--- src/rtl/rfid_pkg.sv ---
// ----------------------------------------------------------------------------
// rfid_pkg
//   Shared definitions for the RFID tag command path: command-width class
//   codes reported on op_code, the minimum frame length of each class, and
//   the state encoding of the packet assembler FSM.
// ----------------------------------------------------------------------------
package rfid_pkg;

   // Command-width classes as seen by the downstream command decoder.
   localparam logic [1:0] OPC_CMD2    = 2'd0;
   localparam logic [1:0] OPC_CMD4    = 2'd1;
   localparam logic [1:0] OPC_CMD8    = 2'd2;
   localparam logic [1:0] OPC_INVALID = 2'd3;

   // Number of leading bits needed before the class is known.
   localparam logic [7:0] CLASS_BITS = 8'd2;

   // Shortest legal frame for each class.
   localparam logic [7:0] MIN_LEN_CMD2 = 8'd2;
   localparam logic [7:0] MIN_LEN_CMD4 = 8'd4;
   localparam logic [7:0] MIN_LEN_CMD8 = 8'd8;

   typedef enum logic [1:0] {
      ST_IDLE    = 2'd0,
      ST_RECEIVE = 2'd1,
      ST_PRESENT = 2'd2
   } state_t;

   // Minimum frame length of a class; the invalid class can never be met.
   function automatic logic [7:0] class_min_len(input logic [1:0] opc);
      logic [7:0] len;
      case (opc)
         OPC_CMD2: len = MIN_LEN_CMD2;
         OPC_CMD4: len = MIN_LEN_CMD4;
         OPC_CMD8: len = MIN_LEN_CMD8;
         default:  len = 8'hFF;
      endcase
      return len;
   endfunction

endpackage

--- src/rtl/rfid_packet_assembler.sv ---
// ----------------------------------------------------------------------------
// rfid_packet_assembler
//   Collects the demodulated command bits of one reader frame into a
//   left-justified word, classifies the command-code width from the leading
//   bits and presents the frame to the command decoder with a packet_rdy
//   strobe. The decoder captures on the falling edge of packet_rdy, so the
//   presented word stays frozen until the next frame_start is taken in IDLE.
//
// Parameters
//   RDY_CYCLES  cycles packet_rdy stays high per frame (>= 1)
//   MAX_BITS    frame capacity in bits, width of packet_data (<= 255)
//
// Ports
//   clock        system clock, rising edge
//   reset_n      asynchronous active-low reset
//   frame_start  one-cycle start-of-frame delimiter
//   bit_valid    bit_data carries a frame bit this cycle
//   bit_data     demodulated bit, first-transmitted bit first
//   frame_end    one-cycle end-of-frame pulse
//   packet_data  frame bits, first bit at the MSB, unused LSBs zero
//   op_code      command-width class (rfid_pkg OPC_*)
//   packet_len   number of bits in the held frame
//   packet_rdy   presentation strobe, RDY_CYCLES cycles long
//   frame_error  one-cycle pulse when a frame is discarded
// ----------------------------------------------------------------------------
module rfid_packet_assembler
   import rfid_pkg::*;
#(
   parameter int RDY_CYCLES = 2,
   parameter int MAX_BITS   = 128
) (
   input  logic                clock,
   input  logic                reset_n,
   input  logic                frame_start,
   input  logic                bit_valid,
   input  logic                bit_data,
   input  logic                frame_end,
   output logic [MAX_BITS-1:0] packet_data,
   output logic [1:0]          op_code,
   output logic [7:0]          packet_len,
   output logic                packet_rdy,
   output logic                frame_error
);

   localparam int                 RDY_W    = (RDY_CYCLES > 1) ? $clog2(RDY_CYCLES) : 1;
   localparam logic [RDY_W-1:0]   RDY_LOAD = RDY_W'(RDY_CYCLES - 1);
   localparam logic [7:0]         CAPACITY = 8'(MAX_BITS);
   localparam logic [MAX_BITS-1:0] TOP_BIT = {1'b1, {(MAX_BITS-1){1'b0}}};

   // Class from the first two received bits: 0x -> 2-bit, 10 -> 4-bit,
   // 11 -> 8-bit command code.
   function automatic logic [1:0] classify(input logic first_bit, input logic second_bit);
      logic [1:0] opc;
      if (!first_bit)      opc = OPC_CMD2;
      else if (!second_bit) opc = OPC_CMD4;
      else                 opc = OPC_CMD8;
      return opc;
   endfunction

   state_t               state_q, state_d;
   logic [7:0]           count_q, count_d;
   logic                 overflow_q, overflow_d;
   logic [RDY_W-1:0]     rdy_cnt_q, rdy_cnt_d;
   logic [MAX_BITS-1:0]  data_d;
   logic [1:0]           op_d;
   logic [7:0]           len_d;
   logic                 rdy_d;
   logic                 err_d;

   // Frame contents after this cycle's bit has been accepted. A frame_start
   // clears the frame first so a coincident bit lands at position 0.
   logic [MAX_BITS-1:0]  acc_data;
   logic [7:0]           acc_count;
   logic                 acc_overflow;
   logic [1:0]           acc_class;

   always_comb begin
      // NOTE: every combinational output is given a default before any
      // branch; a path that leaves one unassigned would infer a latch.
      acc_data     = frame_start ? '0 : packet_data;
      acc_count    = frame_start ? 8'd0 : count_q;
      acc_overflow = frame_start ? 1'b0 : overflow_q;
      acc_class    = OPC_INVALID;

      if (bit_valid) begin
         if (acc_count == CAPACITY) begin
            acc_overflow = 1'b1;
         end else begin
            if (bit_data) acc_data = acc_data | (TOP_BIT >> acc_count);
            acc_count = acc_count + 8'd1;
         end
      end
      acc_class = classify(acc_data[MAX_BITS-1], acc_data[MAX_BITS-2]);
   end

   // NOTE: the FSM computes the next value of every register here, outputs
   // included, so all outputs come straight from flops with no input-to-output
   // combinational path.
   always_comb begin
      state_d    = state_q;
      count_d    = count_q;
      overflow_d = overflow_q;
      rdy_cnt_d  = rdy_cnt_q;
      data_d     = packet_data;
      op_d       = op_code;
      len_d      = packet_len;
      rdy_d      = packet_rdy;
      err_d      = 1'b0;

      case (state_q)
         ST_IDLE: begin
            // The held frame stays untouched until a new frame is opened.
            if (frame_start) begin
               data_d     = acc_data;
               count_d    = acc_count;
               overflow_d = acc_overflow;
               state_d    = ST_RECEIVE;
            end
         end

         ST_RECEIVE: begin
            data_d     = acc_data;
            count_d    = acc_count;
            overflow_d = acc_overflow;
            // A restart discards the partial frame silently; any frame_end
            // in the same cycle belongs to the abandoned frame.
            if (frame_end && !frame_start) begin
               if (acc_overflow || (acc_count < CLASS_BITS) ||
                   (acc_count < class_min_len(acc_class))) begin
                  err_d   = 1'b1;
                  op_d    = OPC_INVALID;
                  state_d = ST_IDLE;
               end else begin
                  op_d      = acc_class;
                  len_d     = acc_count;
                  rdy_d     = 1'b1;
                  rdy_cnt_d = RDY_LOAD;
                  state_d   = ST_PRESENT;
               end
            end
         end

         ST_PRESENT: begin
            if (rdy_cnt_q == '0) begin
               rdy_d   = 1'b0;
               state_d = ST_IDLE;
            end else begin
               rdy_cnt_d = rdy_cnt_q - RDY_W'(1);
            end
         end

         default: begin
            state_d = ST_IDLE;
            rdy_d   = 1'b0;
         end
      endcase
   end

   // NOTE: state registers take non-blocking assignments so every flop
   // samples the pre-edge values regardless of statement order.
   always_ff @(posedge clock or negedge reset_n) begin
      if (!reset_n) begin
         state_q     <= ST_IDLE;
         count_q     <= 8'd0;
         overflow_q  <= 1'b0;
         rdy_cnt_q   <= '0;
         packet_data <= '0;
         op_code     <= OPC_CMD2;
         packet_len  <= 8'd0;
         packet_rdy  <= 1'b0;
         frame_error <= 1'b0;
      end else begin
         state_q     <= state_d;
         count_q     <= count_d;
         overflow_q  <= overflow_d;
         rdy_cnt_q   <= rdy_cnt_d;
         packet_data <= data_d;
         op_code     <= op_d;
         packet_len  <= len_d;
         packet_rdy  <= rdy_d;
         frame_error <= err_d;
      end
   end

endmodule

--- config.mk ---
export PLATFORM = ihp-sg13g2
export DESIGN_NAME = rfid_packet_assembler
export DESIGN_NICKNAME = d
export VERILOG_FILES = /design/src/rtl/rfid_pkg.sv /design/src/rtl/rfid_packet_assembler.sv
export SDC_FILE = /design/constraint.sdc
export NUM_CORES = 1
export LEC_CHECK = 0
export BUFFER_PORTS_ARGS = -buffer_cell sg13g2_buf_2
export CELL_PAD_IN_SITES_DETAIL_PLACEMENT = 1
export CELL_PAD_IN_SITES_GLOBAL_PLACEMENT = 1
export CORE_ASPECT_RATIO = 0.9
export CORE_UTILIZATION = 38
export DETAILED_ROUTE_END_ITERATION = 8
export GPL_TIMING_DRIVEN = 0
export PLACE_DENSITY_LB_ADDON = 0.08
export SETUP_SLACK_MARGIN = 0.15
export SYNTH_ARGS = -nofsm -noshare
export SYNTH_HDL_FRONTEND = slang
export SYNTH_SLANG_ARGS = --single-unit
--- constraint.sdc ---
create_clock -name clock -period 4.09 [get_ports clock]
set_clock_uncertainty 0.1 [all_clocks]
set_input_delay 0.2045 -clock clock [delete_from_list [all_inputs] [get_ports clock]]
set_output_delay 0.2045 -clock clock [all_outputs]
set_load 0.02 [all_outputs]
**Word level (Yosys, flattened, before mapping)**

Cells that the tools add are included.

- Add/subtract/negate cells: 2
- Multiply operators: 0
- Div/mod/pow operators: 0
- Order comparisons: 2
- Equal/unequal tests: 9
- Shift operators: 1
- Multiplexer cells: 36
- Bitwise operators: 3
- Reductions and logical operators: 14

Operators by type and width:

| kind | number |
|---|---|
| $mux 128 | 5 |
| $pmux 128 s2 | 1 |
| $or 128x128->128 | 1 |
| $shr 128x8->128 const A | 1 |
| $mux 8 | 6 |
| $pmux 8 s3 | 1 |
| $pmux 8 s2 | 1 |
| $mux 2 | 7 |
| $mux 1 | 11 |
| $reduce_and 3->1 | 3 |
| $add 8x1->8 const B | 1 |
| $eq 8x8->1 const B | 1 |
| $lt 8x2->1 const B | 1 |
| $lt 8x8->1 | 1 |
| $ne 2x2->1 const B | 4 |
| $pmux 2 s3 | 1 |
| $eq 2x1->1 const B | 2 |
| $eq 2x2->1 const B | 2 |
| $logic_not 2->1 | 2 |
| $pmux 1 s2 | 2 |
| $reduce_and 2->1 | 2 |
| $reduce_and 4->1 | 1 |
| $reduce_bool 2->1 | 2 |
| $pmux 1 s3 | 1 |
| 5 further kinds | 7 |

- Flip-flop bits (word level): 152
- Latch bits: 0
- RAM bits: 0
- Bits in read-only memories: 0
- Output and inout port bits: 140
- Logic and storage cells: 76
- Memories: 0

**Depth between registers and ports, before layout**

Gate-level depths: netlist of the first run.

- Depth in word-level cells: 17
- Gate-level depth with buffers: 10

**Worst setup path after synthesis of the first run**

No wires, ideal clock.

- Path kind: input to register
- Start point: input frame_start
- End point: register packet_len[5]
- Arrival: 1.244 ns
- Data required time: 3.871 ns
- Slack: 2.627 ns
- Cell stages on the path: 8
- Cells stage by stage: buf_8 > nand2b_2 > nor4_2 > a22oi_1 > o21ai_1 > nand2_2 > buf_8 > mux2_1

- Longest elaborated chain between the ends: 16
- Elaborated cells on any way between the ends: 30
- Those cells by class: add/sub (1); order compare (2); eq/ne (3); shift (1); mux (15); bitwise (2); reduce/logical (6)

RTL lines:

| element | line | text |
|---|---|---|
| from (decl) | rfid_packet_assembler.sv:34 | `input logic frame_start,` |
| $mux 8 | rfid_packet_assembler.sv:81 | `acc_count = frame_start ? 8'd0 : count_q;` |
| $shr 128x8->128 | rfid_packet_assembler.sv:89 | `if (bit_data) acc_data = acc_data \| (TOP_BIT >> acc_count);` |
| $or 128x128->128 | rfid_packet_assembler.sv:89 |  |
| $mux 128 | rfid_packet_assembler.sv:89 |  |
| $mux 128 | rfid_packet_assembler.sv:86 | `if (acc_count == CAPACITY) begin` |
| $mux 128 | rfid_packet_assembler.sv:85 | `if (bit_valid) begin` |
| $mux 2 | rfid_packet_assembler.sv:55 | `else if (!second_bit) opc = OPC_CMD4;` |
| $mux 2 | rfid_packet_assembler.sv:54 | `if (!first_bit) opc = OPC_CMD2;` |
| $eq 2x2->1, or another cell as far along | rfid_pkg.sv:32 | `case (opc)` |
| $pmux 8 s3 | rfid_pkg.sv:32 |  |
| $mux 8 | rfid_packet_assembler.sv:127 | `if (frame_end && !frame_start) begin` |
| $mux 8 | rfid_packet_assembler.sv:110 | `case (state_q)` |
| $lt 8x8->1 | rfid_packet_assembler.sv:129 | `(acc_count < class_min_len(acc_class))) begin` |
| $logic_or 1x1->1 | rfid_packet_assembler.sv:128 | `if (acc_overflow \|\| (acc_count < CLASS_BITS) \|\|` |
| $not 1->1 (no source line) | n/a |  |
| $reduce_and 3->1 (no source line) | n/a |  |
| to (signal assigned) | rfid_packet_assembler.sv:179 | `packet_len <= len_d;` |
| to (decl) | rfid_packet_assembler.sv:40 | `output logic [7:0] packet_len,` |

Several ways; a longest one is shown, not always the timed one. The select of a mux whose other input is x is not followed.
A chain may end at the register's enable or synchronous reset.

**Worst setup path after layout of the first run**

- Start point: input frame_start
- End point: register packet_data[20]

- Longest elaborated chain between the ends: 8
- Elaborated cells on any way between the ends: 12
- Those cells by class: eq/ne (2); shift (1); mux (7); bitwise (1); reduce/logical (1)

RTL lines:

| element | line | text |
|---|---|---|
| $mux 8 | rfid_packet_assembler.sv:81 |  |
| $shr 128x8->128 | rfid_packet_assembler.sv:89 |  |
| $or 128x128->128 | rfid_packet_assembler.sv:89 |  |
| $mux 128 | rfid_packet_assembler.sv:89 |  |
| $mux 128 | rfid_packet_assembler.sv:86 |  |
| $mux 128 | rfid_packet_assembler.sv:85 |  |
| $mux 128 | rfid_packet_assembler.sv:113 | `if (frame_start) begin` |
| $pmux 128 s2 | rfid_packet_assembler.sv:110 |  |
| to (signal assigned) | rfid_packet_assembler.sv:177 | `packet_data <= data_d;` |
| to (decl) | rfid_packet_assembler.sv:38 | `output logic [MAX_BITS-1:0] packet_data,` |

Several ways; a longest one is shown, not always the timed one. The select of a mux whose other input is x is not followed.

==> key figures, run 1 <==
Detailed routing
  • Via Count: approximately 5.7k
  • Iteration-0 DRC Markers: 276
  • WL per Instance: 35.3 um
  • Vias per cell: 6.05
  • Drt pass-1 iters: 4
  • DRC viols: 0
  • Detailed Route WL: 33,400 um
  • DRT antenna net count: 0

Timing
  • Worst-Margin Slew: ~0.44 ns
  • Max-fanout violation count: 1
  • Final setup viols: 0
  • Clock period minus worst slack: 2.38 ns
  • Slew Limit Fails: 0
  • RSZ-0062 raised after global routing: false
  • Final worst-path cycle share: 0.581
  • Slew Limit Headroom: 0.826
  • Maximum clock rate: between 400 and 500 MHz
  • TNS Setup: 0 ns
  • Hold Vio Cnt, Final: 0
  • Min setup slack post-route: 1.71 ns

Power
  • Maximum vdd drop: 10.0 mV
  • Net switching power: 0.000709 W
  • Seq pwr share: 0.518
  • P per Cell Area: 264 mW/mm^2
  • Internal power: ~0.0033 W
  • Leak pwr: 1000 nW
  • Switching share of power: 0.176
  • Clk pwr share: 0.418
  • Comb power frac: 0.064

Logic synthesis
  • Post-synth top cells: dfrbpq_1 (152), nand2_1 (138), o21ai_1 (108)
  • Largest family of logic cells by synthesized area: simple AND/OR/NAND/NOR gates
  • Mux cell area share after synthesis: 0.0121
  • Syn Nets: 690
  • Main flop type after synthesis: dfrbpq_1
  • Synth area leaders: dfrbpq_1 (62%), nand2_1 (8.4%), o21ai_1 (8.2%), nor2_1 (4.0%), a21oi_1 (3.4%)
  • Cell variety after synth: 32
  • Register area share after synthesis: 0.622
  • Post-synth top area cell: dfrbpq_1
  • Xor and xnor area share after synthesis: 0.00485
  • YS warnings: 1
  • Yosys reg bits: 152
  • Simple-gate share of the synthesized area: 0.179
  • Synthesized area: around 0.012 sq mm
  • Mapped Avg Cell Area: about 17 sq um
  • Cells after synthesis: 684
  • Most frequent cell after synthesis: dfrbpq_1
  • Post-synthesis compound-gate area fraction: 0.129
  • Synth top area share: 0.622

Critical path
  • Critical R2R Capture: packet_len[5]$_DFFE_PN0P_
  • CP Max Fanout: 8
  • Worst Setup Start Kind: primary input
  • Worst R2R Start: count_q[3]$_DFFE_PN0P_
  • Req. time, crit path: approximately 4.2 ns
  • Worst R2R Setup Slack: 1.92 ns
  • CP endpoint kind: register
  • CP Class: primary input to register
  • R2R depth: 10
  • Arrival time worst endpoint: 2.50 ns

Cells and area
  • Area Overhead vs Synth: 27.7%
  • Share of cells above drive strength 1: 0.225
  • Fillers: 2,068
  • N_diodes: 0
  • Layout net count: ~950

Clocking
  • H-tree levels: 5
  • Clk slew on worst S/H paths: roughly 0.03 ns
  • Clk buf depth: 3
  • Hold_buf cts: 2
  • Clk Latency, worst-skew pair: about 0.37 ns
  • Clock sinks: between 150 and 200
  • Post-CTS Setup Bufs: 0
  • CTS Root Cell: buf_8
  • TritonCTS clock tree: built
  • Post-CTS Resized: 0
  • Num CTS Buffers: 49

Floorplan
  • Std-Cell Rows: between 40 and 50
  • IO Count: approximately 150
  • DIE WIDTH: roughly 220 um
  • Initial core utilization: 0.385
  • Die height: 203 um
  • TAP cells: 0
  • CORE AREA: a little over 0.03 sq mm
  • Die footprint: about 0.045 sq mm

Flow run
  • Max-cap violations: 0

GRT
  • Vias in the first global route: 6,207
  • Total global routing track utilization: 0.0980
  • Largest net degree at the start of global routing: 17
  • Total global routing overflow: 0
  • Initial antenna violation count: 0
  • First-pass GRT wire length: between 40,000 and 50,000 um

Outcome
  • Run status: complete, but fails checks
  • Failing checks: max-fanout violations

Worst hold path
  • Worst Hold Endpoint: count_q[1]$_DFFE_PN0P_
  • Worst Hold Path Cells: 5
  • Worst Hold Launch: bit_valid
  • Hold Crit Class: primary input to register

Place
  • # port buffers: between 100 and 150
  • Place WS: approximately 1.8 ns
  • Placer's final routability congestion estimate: approximately 0.52
  • DPL Wire Length: about 26,000 um
## cell type report
type / instances / area (sq um) / area share
Multi-Input combinational cell: 448 / 3890 / 0.255
Clock buffer: 49 / 1500 / 0.0984
Inverter: 36 / 196 / 0.0128
Buffer: 48 / 435 / 0.0285
Clock inverter: 8 / 43.5 / 0.00285
Sequential cell: 152 / 7450 / 0.487
Timing Repair Buffer: 205 / 1770 / 0.116
## power by group through the flow
stage | registers (W) | clock network (W) | logic [W]
6_report | 0.00209 | 0.00169 | 0.000257
5_1_grt | 0.00209 | 0.00177 | 0.000284
4_1_cts | 0.00209 | 0.00170 | 0.000260
3_5_place_dp | 0.00210 | 0 | 0.000256
3_3_place_gp | 0.00211 | 0 | 0.000235
2_1_floorplan | 0.00212 | 0 | 0.000120
## stage by stage
stage                      util  instances  cell area, sq um  total power, W  hold WS, ns
after global routing      0.492        946             15300         0.00414       0.0322
after CTS                 0.492        946             15300         0.00405       0.0253
after floorplan               -        684             12000         0.00224        0.170
after global placement    0.427        827             13300         0.00234        0.170
after detailed placement  0.441        887             13700         0.00236        0.175
final                     0.492        946             15300         0.00403       0.0627
## flip-flops by register name (all words and copies together) (netlist names)
| signal | cells |
|---|---|
| count_q | 8 |
| frame_error | 1 |
| op_code | 2 |
| overflow_q | 1 |
| packet_data | 128 |
| packet_len | 8 |
| packet_rdy | 1 |
| rdy_cnt_q | 1 |
| state_q | 2 |
## worst max path at each step
stage,startpoint,endpoint,cells past startpoint
floorplan,frame_start,packet_len[5]$_DFFE_PN0P_,8
global placement,reset_n,packet_data[78]$_DFFE_PN0P_,1
detailed placement,frame_start,packet_data[20]$_DFFE_PN0P_,13
CTS,frame_start,packet_data[22]$_DFFE_PN0P_,14
global route,frame_start,packet_data[20]$_DFFE_PN0P_,14
finish,frame_start,packet_data[20]$_DFFE_PN0P_,14
## cells in the final DEF (no fill, tap or decap), types with 4 or more instances in the layout
cell type and n:
a21oi_1 45, nand2_1 138, a21o_1 9, mux2_1 8, buf_1 93, nor3_1 12, nand4_1 4, inv_1 44
nor2_1 66, nor2b_1 12, dfrbpq_1 152, or2_1 6, buf_2 152, and2_1 8, o21ai_1 108, nand3_1 5
buf_8 36, buf_16 16, nand2b_1 6
## per-layer routing
metal   global-route usage  vias up  part of all wire  wire [um]
Metal1                   -     2900                 -          -
Metal2               0.226     2746              0.51      17000
Metal3               0.170       77              0.48      15900
Metal4            0.000761        2             0.014        455
Metal5                   0        -           0.00075         25
## kinds of logic after synthesis
group                     after synthesis
muxes                                   8
and+or+nand+nor                       270
buffers and inverters                  84
xor gates and xnor gates                4
DFF                                   152
AOI/OAI and AO/OA                     166
## worst max-delay path: stages
cell	delay, ns
dlygate4sd3_1	0.38
buf_8	0.09
buf_2	0.08
buf_1	0.16
buf_2	0.13
buf_1	0.17
nand2b_1	0.07
buf_1	0.21
buf_1	0.18
buf_1	0.26
buf_1	0.20
buf_1	0.21
nand2_1	0.10
o21ai_1	0.05
Note: power is estimated with default switching activity, not from simulation.
==> inputs of run 2 (changes only) <==
Clock period 4.09 ns to 2.2 ns, I/O delays scaled along.
==> run 2 against run 1 <==
The flow still finishes with violations (max-fanout violations). Non-clock buffer count grew 8. Global-route usage about the same. Highest routed layer unchanged. First-iteration DRC count up 0.72%. Flip-flop and latch count stayed put. Register-to-register slack worse by 1.6 ns. Critical path depth down 4. Sequential power increased by 86%. Largest power group unchanged. Worst hold slack worse by 0.022 ns. Cell count up 0.85%. Worst setup slack worse by 1.4 ns. Combinational power increased by 89%. Sequential share of layout area is 0.40 points lower.
==> key figures, run 2 (synthesis gave the netlist of run 1 again) <==
Outcome
  • Failing checks: max-fanout violations
  • Run status: complete, but fails checks

Critical path
  • Req. time, crit path: 2.35 ns (-1.87 ns)
  • Max incr delay on CP: 0.37 ns (about the same)
  • CP endpoint kind: register
  • CP Class: register to register
  • CP Max Fanout: 8 (unchanged)
  • Slowest cell on crit path: nor3_1
  • Worst Setup Start Kind: register
  • Worst setup path endpoint: packet_len[5]$_DFFE_PN0P_
  • Worst R2R Start: count_q[2]$_DFFE_PN0P_
  • Critical R2R Capture: packet_len[5]$_DFFE_PN0P_
  • CP Launch Point: count_q[2]$_DFFE_PN0P_
  • Worst R2R Setup Slack: 0.28 ns (-1.64 ns)
  • R2R depth: 10 (unchanged)
  • Arrival time worst endpoint: 2.07 ns (-0.43 ns)
  • Crit path cell chain: buf_4 > nor3_1 > and4_1 > buf_1 > nor2_1 > o21ai_1 > nand2_2 > buf_8 > buf_2 > mux2_1

Clocking
  • Num CTS Buffers: 49 (unchanged)
  • Clk buf depth: 3 (unchanged)
  • Clk Latency, worst-skew pair: 0.37 ns (about the same)
  • TritonCTS clock tree: built
  • CTS Root Cell: buf_8
  • H-tree levels: 5 (unchanged)
  • Clock sinks: 152 (unchanged)
  • Clk slew on worst S/H paths: 0.03 ns (about the same)

Cells and area
  • Most frequent cells in the layout: buf_2 (154), dfrbpq_1 (152), nand2_1 (138), o21ai_1 (108), buf_1 (96)
  • Fillers: 2,061 (-0.34%)
  • Area Overhead vs Synth: 28.7%
  • Max reg flops: 128 (unchanged)
  • Register name with the most flops: packet_data
  • Share of cells above drive strength 1: 0.233 (+0.00755)
  • N_diodes: 0 (unchanged)
  • Most common cell after layout, fill and taps aside: buf_2
  • Biggest regs: packet_data: 128 flops, count_q: 8 flops, packet_len: 8 flops
  • Post-layout util: 0.496 (+0.00409)
  • Layout net count: 954 (+0.85%)

Power
  • Clk pwr share: 0.418 (about the same)
  • Leak pwr: 997 nW (-0.57%)
  • Comb power frac: 0.065 (about the same)
  • P per Cell Area: 487 mW/mm^2 (+85%)
  • Seq pwr share: 0.517 (about the same)
  • Net switching power: 0.00133 W (+87%)
  • PnR Total Power: 0.00751 W (+86%)
  • Internal power: 0.00618 W (+86%)
  • Maximum vdd drop: 19.2 mV (+91%)
  • Switching share of power: 0.177 (+0.000750)

Floorplan
  • Die footprint: 0.0452 sq mm (unchanged)
  • IO Count: 146 (unchanged)
  • Initial core utilization: 0.385 (unchanged)
  • Die height: 203 um (unchanged)
  • TAP cells: 0 (unchanged)
  • Std-Cell Rows: 44 (unchanged)
  • CORE AREA: 0.0311 sq mm (unchanged)
  • DIE WIDTH: 222 um (unchanged)

GRT
  • First-pass GRT wire length: 49,500 um (+0.44%)
  • Vias in the first global route: 6,228 (+0.34%)
  • Total global routing track utilization: 0.0984 (+0.000384)
  • Initial antenna violation count: 0 (unchanged)
  • Largest net degree at the start of global routing: 17 (unchanged)
  • Total global routing overflow: 0 (unchanged)

Detailed routing
  • Wl on Metal2: 17,100 um (+0.76%)
  • Iteration-0 DRC Markers: 278 (+0.72%)
  • DR WL Metal4: 429 um (-5.7%)
  • Vias per cell: 6.03 (-0.28%)
  • WL Metal3: 15,900 um (+0.33%)
  • Detailed Route WL: 33,500 um (+0.58%)
  • Drt pass-1 iters: 4 (unchanged)
  • DRT antenna net count: 0 (unchanged)
  • WL per Instance: 35.2 um (-0.26%)
  • Via Count: 5,757 (+0.56%)
  • DRC viols: 0 (unchanged)

Timing
  • Slew Limit Headroom: 0.825 (-0.00151)
  • Slew Limit Fails: 0 (unchanged)
  • Worst-Margin Slew: 0.440 ns (+0.00380 ns)
  • Max-fanout violation count: 1 (unchanged)
  • Final setup viols: 0 (unchanged)
  • Clock period minus worst slack: just under 2 ns
  • Hold Vio Cnt, Final: 0 (unchanged)
  • RSZ-0062 raised after global routing: false
  • Maximum clock rate: between 500 and 600 MHz
  • Final worst-path cycle share: 0.874

Flow run
  • Max-cap violations: 0 (unchanged)

Worst hold path
  • Hold Crit Class: primary input to register

Place
  • DPL Wire Length: 25,800 um (unchanged)
  • Placer's final routability congestion estimate: 0.520 (unchanged)
  • # port buffers: 143 (unchanged)
## run 2: cell count changes in the layout (fill, tap and decap cells not counted), sizes merged
| cell | previous run | this run |
|---|---|---|
| buf | 300 | 307 |
| dlygate4sd3 | 2 | 3 |
## run 2: area by class of cell
class,instances,area (sq um),area share
sequential,152,7450,0.483
multi-input combinational,448,3920,0.255
timing repair buffer,213,1860,0.121
clock buffer,49,1500,0.0976
buffer,48,435,0.0283
inverter,36,196,0.0127
clock inverter,8,43.5,0.00283
## run 2: what timing repair did
item	CTS	global route
hold endpoints to repair	11	0
setup buffers	1	6
gates resized for setup	2	5
pin swaps	1	2
setup endpoints to repair	8	22
hold buffers	3	0
## run 2: worst min-delay path by stage
stage / from / end / cells after the start
final: frame_start / packet_data[73]$_DFFE_PN0P_ / 4
after global routing: frame_start / packet_data[73]$_DFFE_PN0P_ / 4
after CTS: frame_start / packet_data[73]$_DFFE_PN0P_ / 4
after detailed placement: packet_data[42]$_DFFE_PN0P_ / packet_data[42]$_DFFE_PN0P_ / 2
after global placement: packet_data[18]$_DFFE_PN0P_ / packet_data[18]$_DFFE_PN0P_ / 2
after floorplan: reset_n / count_q[0]$_DFFE_PN0P_ / 0
## run 2: worst max-delay path, delay by kind of cell (launching register included)
kind | cells | cell delay [ns]
and+or+nand+nor | 4 | 0.79
buffers and inverters | 4 | 0.47
DFF | 1 | 0.17
muxes | 1 | 0.16
AOI/OAI and AO/OA | 1 | 0.10
## run 2: power by group through the flow
stage | Sequential, W | Combinational (W) | Clock, W
after global placement | 0.00392 | 0.000436 | 0
after detailed placement | 0.00391 | 0.000477 | 0
after CTS | 0.00388 | 0.000485 | 0.00316
after global routing | 0.00389 | 0.000534 | 0.00328
after floorplan | 0.00394 | 0.000222 | 0
final | 0.00388 | 0.000485 | 0.00314
## run 2: metrics by stage
step	worst slack [ns]	cells	hold WS [ns]	TNS, ns	instance area, sq um
finish	0.277	954	0.0407	0	15400
global route	0.155	954	0.0336	0	15400
CTS	0.194	948	0.00996	0	15300
detailed placement	-0.00829	887	0.175	-0.0152	13700
global placement	-0.158	827	0.170	-10.99	13300
floorplan	0.781	684	0.107	0	12000
## run 2: routing by layer
layer / GRT usage / share of wire
Metal2: 0.226 / 0.51
Metal5: 0 / 0.0019
Metal4: 0.00124 / 0.013
Metal3: 0.170 / 0.47
==> inputs of run 3 (changes only) <==
Settings changed: CTS_BUF_LIST set to sg13g2_buf_16.
==> run 3 against run 2 <==
Power rose by 17%. Non-clock buffer count fell by 1. Global-route usage up 0.098 points. Worst hold slack improved by 0.068 ns. Critical endpoint unchanged. Highest routed layer unchanged. Largest cell class unchanged. Core utilization increased by 2.2 points. First-iteration DRC count grew 3.2%. Largest power group is now clock. Design area up 4.5%. The run still ends with max-fanout violations unresolved. Maximum frequency rose by 0.34%. Combinational power about the same.
==> key figures, run 3 (synthesis gave the netlist of run 1 again) <==
Timing
  • Slew Limit Headroom: 0.827 (+0.00229)
  • TNS Setup: 0 ns (unchanged)
  • Max-fanout violation count: 1 (unchanged)
  • Slew Limit Fails: 0 (unchanged)
  • Clock period minus worst slack: 1.92 ns (-0.00657 ns)
  • Worst-Margin Slew: 0.434 ns (-0.00575 ns)
  • Final setup viols: 0 (unchanged)
  • RSZ-0062 raised after global routing: false
  • Maximum clock rate: 522 MHz (+0.34%)
  • Hold Vio Cnt, Final: 0 (unchanged)
  • Min setup slack post-route: 0.284 ns (+0.00657 ns)
  • Final worst-path cycle share: 0.871 (-0.00299)

Cells and area
  • Post-layout util: 0.518 (+0.0222)
  • Area Overhead vs Synth: 34.5%
  • Share of cells above drive strength 1: 0.232 (-0.000805)
  • Final Non-Filler Cells: 953 (-0.10%)
  • Layout net count: 953 (-0.10%)
  • Most frequent cells in the layout: buf_2 (155), dfrbpq_1 (152), nand2_1 (138), o21ai_1 (108), buf_1 (95)
  • Biggest regs: packet_data: 128 flops, count_q: 8 flops, packet_len: 8 flops
  • Most common cell after layout, fill and taps aside: buf_2
  • Register name with the most flops: packet_data
  • N_diodes: 0 (unchanged)
  • Fillers: 2,013 (-2.3%)
  • Max reg flops: 128 (unchanged)

GRT
  • Vias in the first global route: 6,247 (+0.31%)
  • Total global routing track utilization: 0.0994 (+0.000983)
  • Total global routing overflow: 0 (unchanged)
  • First-pass GRT wire length: 49,800 um (+0.60%)
  • Largest net degree at the start of global routing: 17 (unchanged)
  • Initial antenna violation count: 0 (unchanged)

Power
  • Comb power frac: 0.055 (-0.010)
  • P per Cell Area: 544 mW/mm^2 (+12%)
  • Switching share of power: 0.172 (-0.00488)
  • Clk pwr share: 0.501 (+0.083)
  • PnR Total Power: 0.00876 W (+17%)
  • Leak pwr: 971 nW (-2.6%)
  • Seq pwr share: 0.444 (-0.073)
  • Net switching power: 0.00151 W (+13%)
  • Maximum vdd drop: 28.2 mV (+47%)
  • Internal power: 0.00725 W (+17%)

Floorplan
  • Die height: 203 um (unchanged)
  • Initial core utilization: 0.385 (unchanged)
  • IO Count: 146 (unchanged)
  • Die footprint: 0.0452 sq mm (unchanged)
  • CORE AREA: 0.0311 sq mm (unchanged)
  • Std-Cell Rows: 44 (unchanged)
  • TAP cells: 0 (unchanged)
  • DIE WIDTH: 222 um (unchanged)

Detailed routing
  • Iteration-0 DRC Markers: 287 (+3.2%)
  • Drt pass-1 iters: 4 (unchanged)
  • Detailed Route WL: 33,800 um (+0.83%)
  • DRT antenna net count: 0 (unchanged)
  • DRC viols: 0 (unchanged)
  • Vias per cell: 6.07 (+0.57%)
  • WL per Instance: 35.5 um (+0.94%)
  • Via Count: 5,784 (+0.47%)

Critical path
  • Arrival time worst endpoint: 1.98 ns (-0.09 ns)
  • CP Max Fanout: 8 (unchanged)
  • Max incr delay on CP: 0.37 ns (about the same)
  • Req. time, crit path: 2.26 ns (-0.09 ns)
  • Worst Setup Start Kind: register
  • CP endpoint kind: register
  • Crit path cell chain: buf_4 > nor3_1 > and4_1 > buf_1 > nor2_1 > o21ai_1 > nand2_2 > buf_8 > buf_2 > mux2_1
  • CP Class: register to register
  • Slowest cell on crit path: nor3_1
  • R2R depth: 10 (unchanged)

Outcome
  • Run status: complete, but fails checks
  • Failing checks: max-fanout violations

Clocking
  • Clk buf depth: 3 (unchanged)
  • Num CTS Buffers: 49 (unchanged)
  • CTS Root Cell: buf_16
  • H-tree levels: 5 (unchanged)
  • Clk slew on worst S/H paths: 0.02 ns (about the same)
  • TritonCTS clock tree: built
  • Clk Latency, worst-skew pair: 0.29 ns (-0.08 ns)
  • Clock sinks: 152 (unchanged)

Place
  • Dpl cells: 887 (unchanged)
  • Place WS: -0.00829 ns (unchanged)
  • # port buffers: 143 (unchanged)
  • DPL Wire Length: 25,800 um (unchanged)
  • Placer's final routability congestion estimate: 0.520 (unchanged)

Worst hold path
  • Hold Crit Class: primary input to register
  • Worst Hold Path Cells: 4 (unchanged)

Flow run
  • Max-cap violations: 0 (unchanged)
run 3: changes by cell type in the layout (fill, tap and decap cells not counted), sizes merged:
cell / previous run / this run
buf: 307 / 306
run 3: final timing paths:
path | from | end | slack [ns]
max | count_q[2]$_DFFE_PN0P_ | packet_len[5]$_DFFE_PN0P_ | 0.28
min | bit_valid | count_q[0]$_DFFE_PN0P_ | 0.11
max reg2reg | count_q[2]$_DFFE_PN0P_ | packet_len[5]$_DFFE_PN0P_ | 0.28
min reg2reg | packet_data[73]$_DFFE_PN0P_ | packet_data[73]$_DFFE_PN0P_ | 0.18
max in group asynchronous | reset_n | packet_data[127]$_DFFE_PN0P_ | 0.91
min in group asynchronous | reset_n | packet_len[4]$_DFFE_PN0P_ | 0.20
run 3: through the flow:
stage	hold slack [ns]	area, sq um
after CTS	0.00817	16000
after global routing	0.122	16100
after detailed placement	0.175	13700
after floorplan	0.107	12000
final	0.109	16100
after global placement	0.170	13300
run 3: final cells by class:
cell class | instances | area (sq um) | area share
Inverter | 36 | 196 | 0.0122
Buffer | 48 | 435 | 0.0271
Timing Repair Buffer | 212 | 1840 | 0.114
Sequential cell | 152 | 7450 | 0.463
Clock buffer | 49 | 2220 | 0.138
Clock inverter | 8 | 43.5 | 0.00271
Multi-Input combinational cell | 448 | 3920 | 0.243
run 3: power by group through the flow:
stage | clock (W) | combinational [W] | sequential [W]
floorplan | 0 | 0.000222 | 0.00394
global placement | 0 | 0.000436 | 0.00392
detailed placement | 0 | 0.000477 | 0.00391
CTS | 0.00441 | 0.000483 | 0.00389
global route | 0.00454 | 0.000535 | 0.00389
finish | 0.00439 | 0.000485 | 0.00388
run 3: routing by layer:
| layer | global-route usage | routed length [um] | vias up |
|---|---|---|---|
| Metal2 | 0.231 | 17300 | 2799 |
| Metal3 | 0.170 | 16100 | 69 |
| Metal4 | 0.00124 | 465 | 2 |
| Metal5 | 0 | 2 | - |
| Metal1 | - | - | 2914 |
run 3: worst max-delay path, delay by kind of cell (launching register included):
| family | cells | cell delay, ns |
|---|---|---|
| AND/OR/NAND/NOR | 4 | 0.79 |
| buffers and inverters | 4 | 0.48 |
| AO/OA/AOI/OAI | 1 | 0.10 |
| multiplexers | 1 | 0.16 |
| flip-flops | 1 | 0.16 |
run 3: timing repair:
item | CTS | global route
gates cloned | 0 | 0
setup buffers | 1 | 5
pin swaps | 1 | 1
hold buffers | 2 | 1
hold endpoints to repair | 7 | 1
setup endpoints to repair | 8 | 16
gates resized for setup | 2 | 5
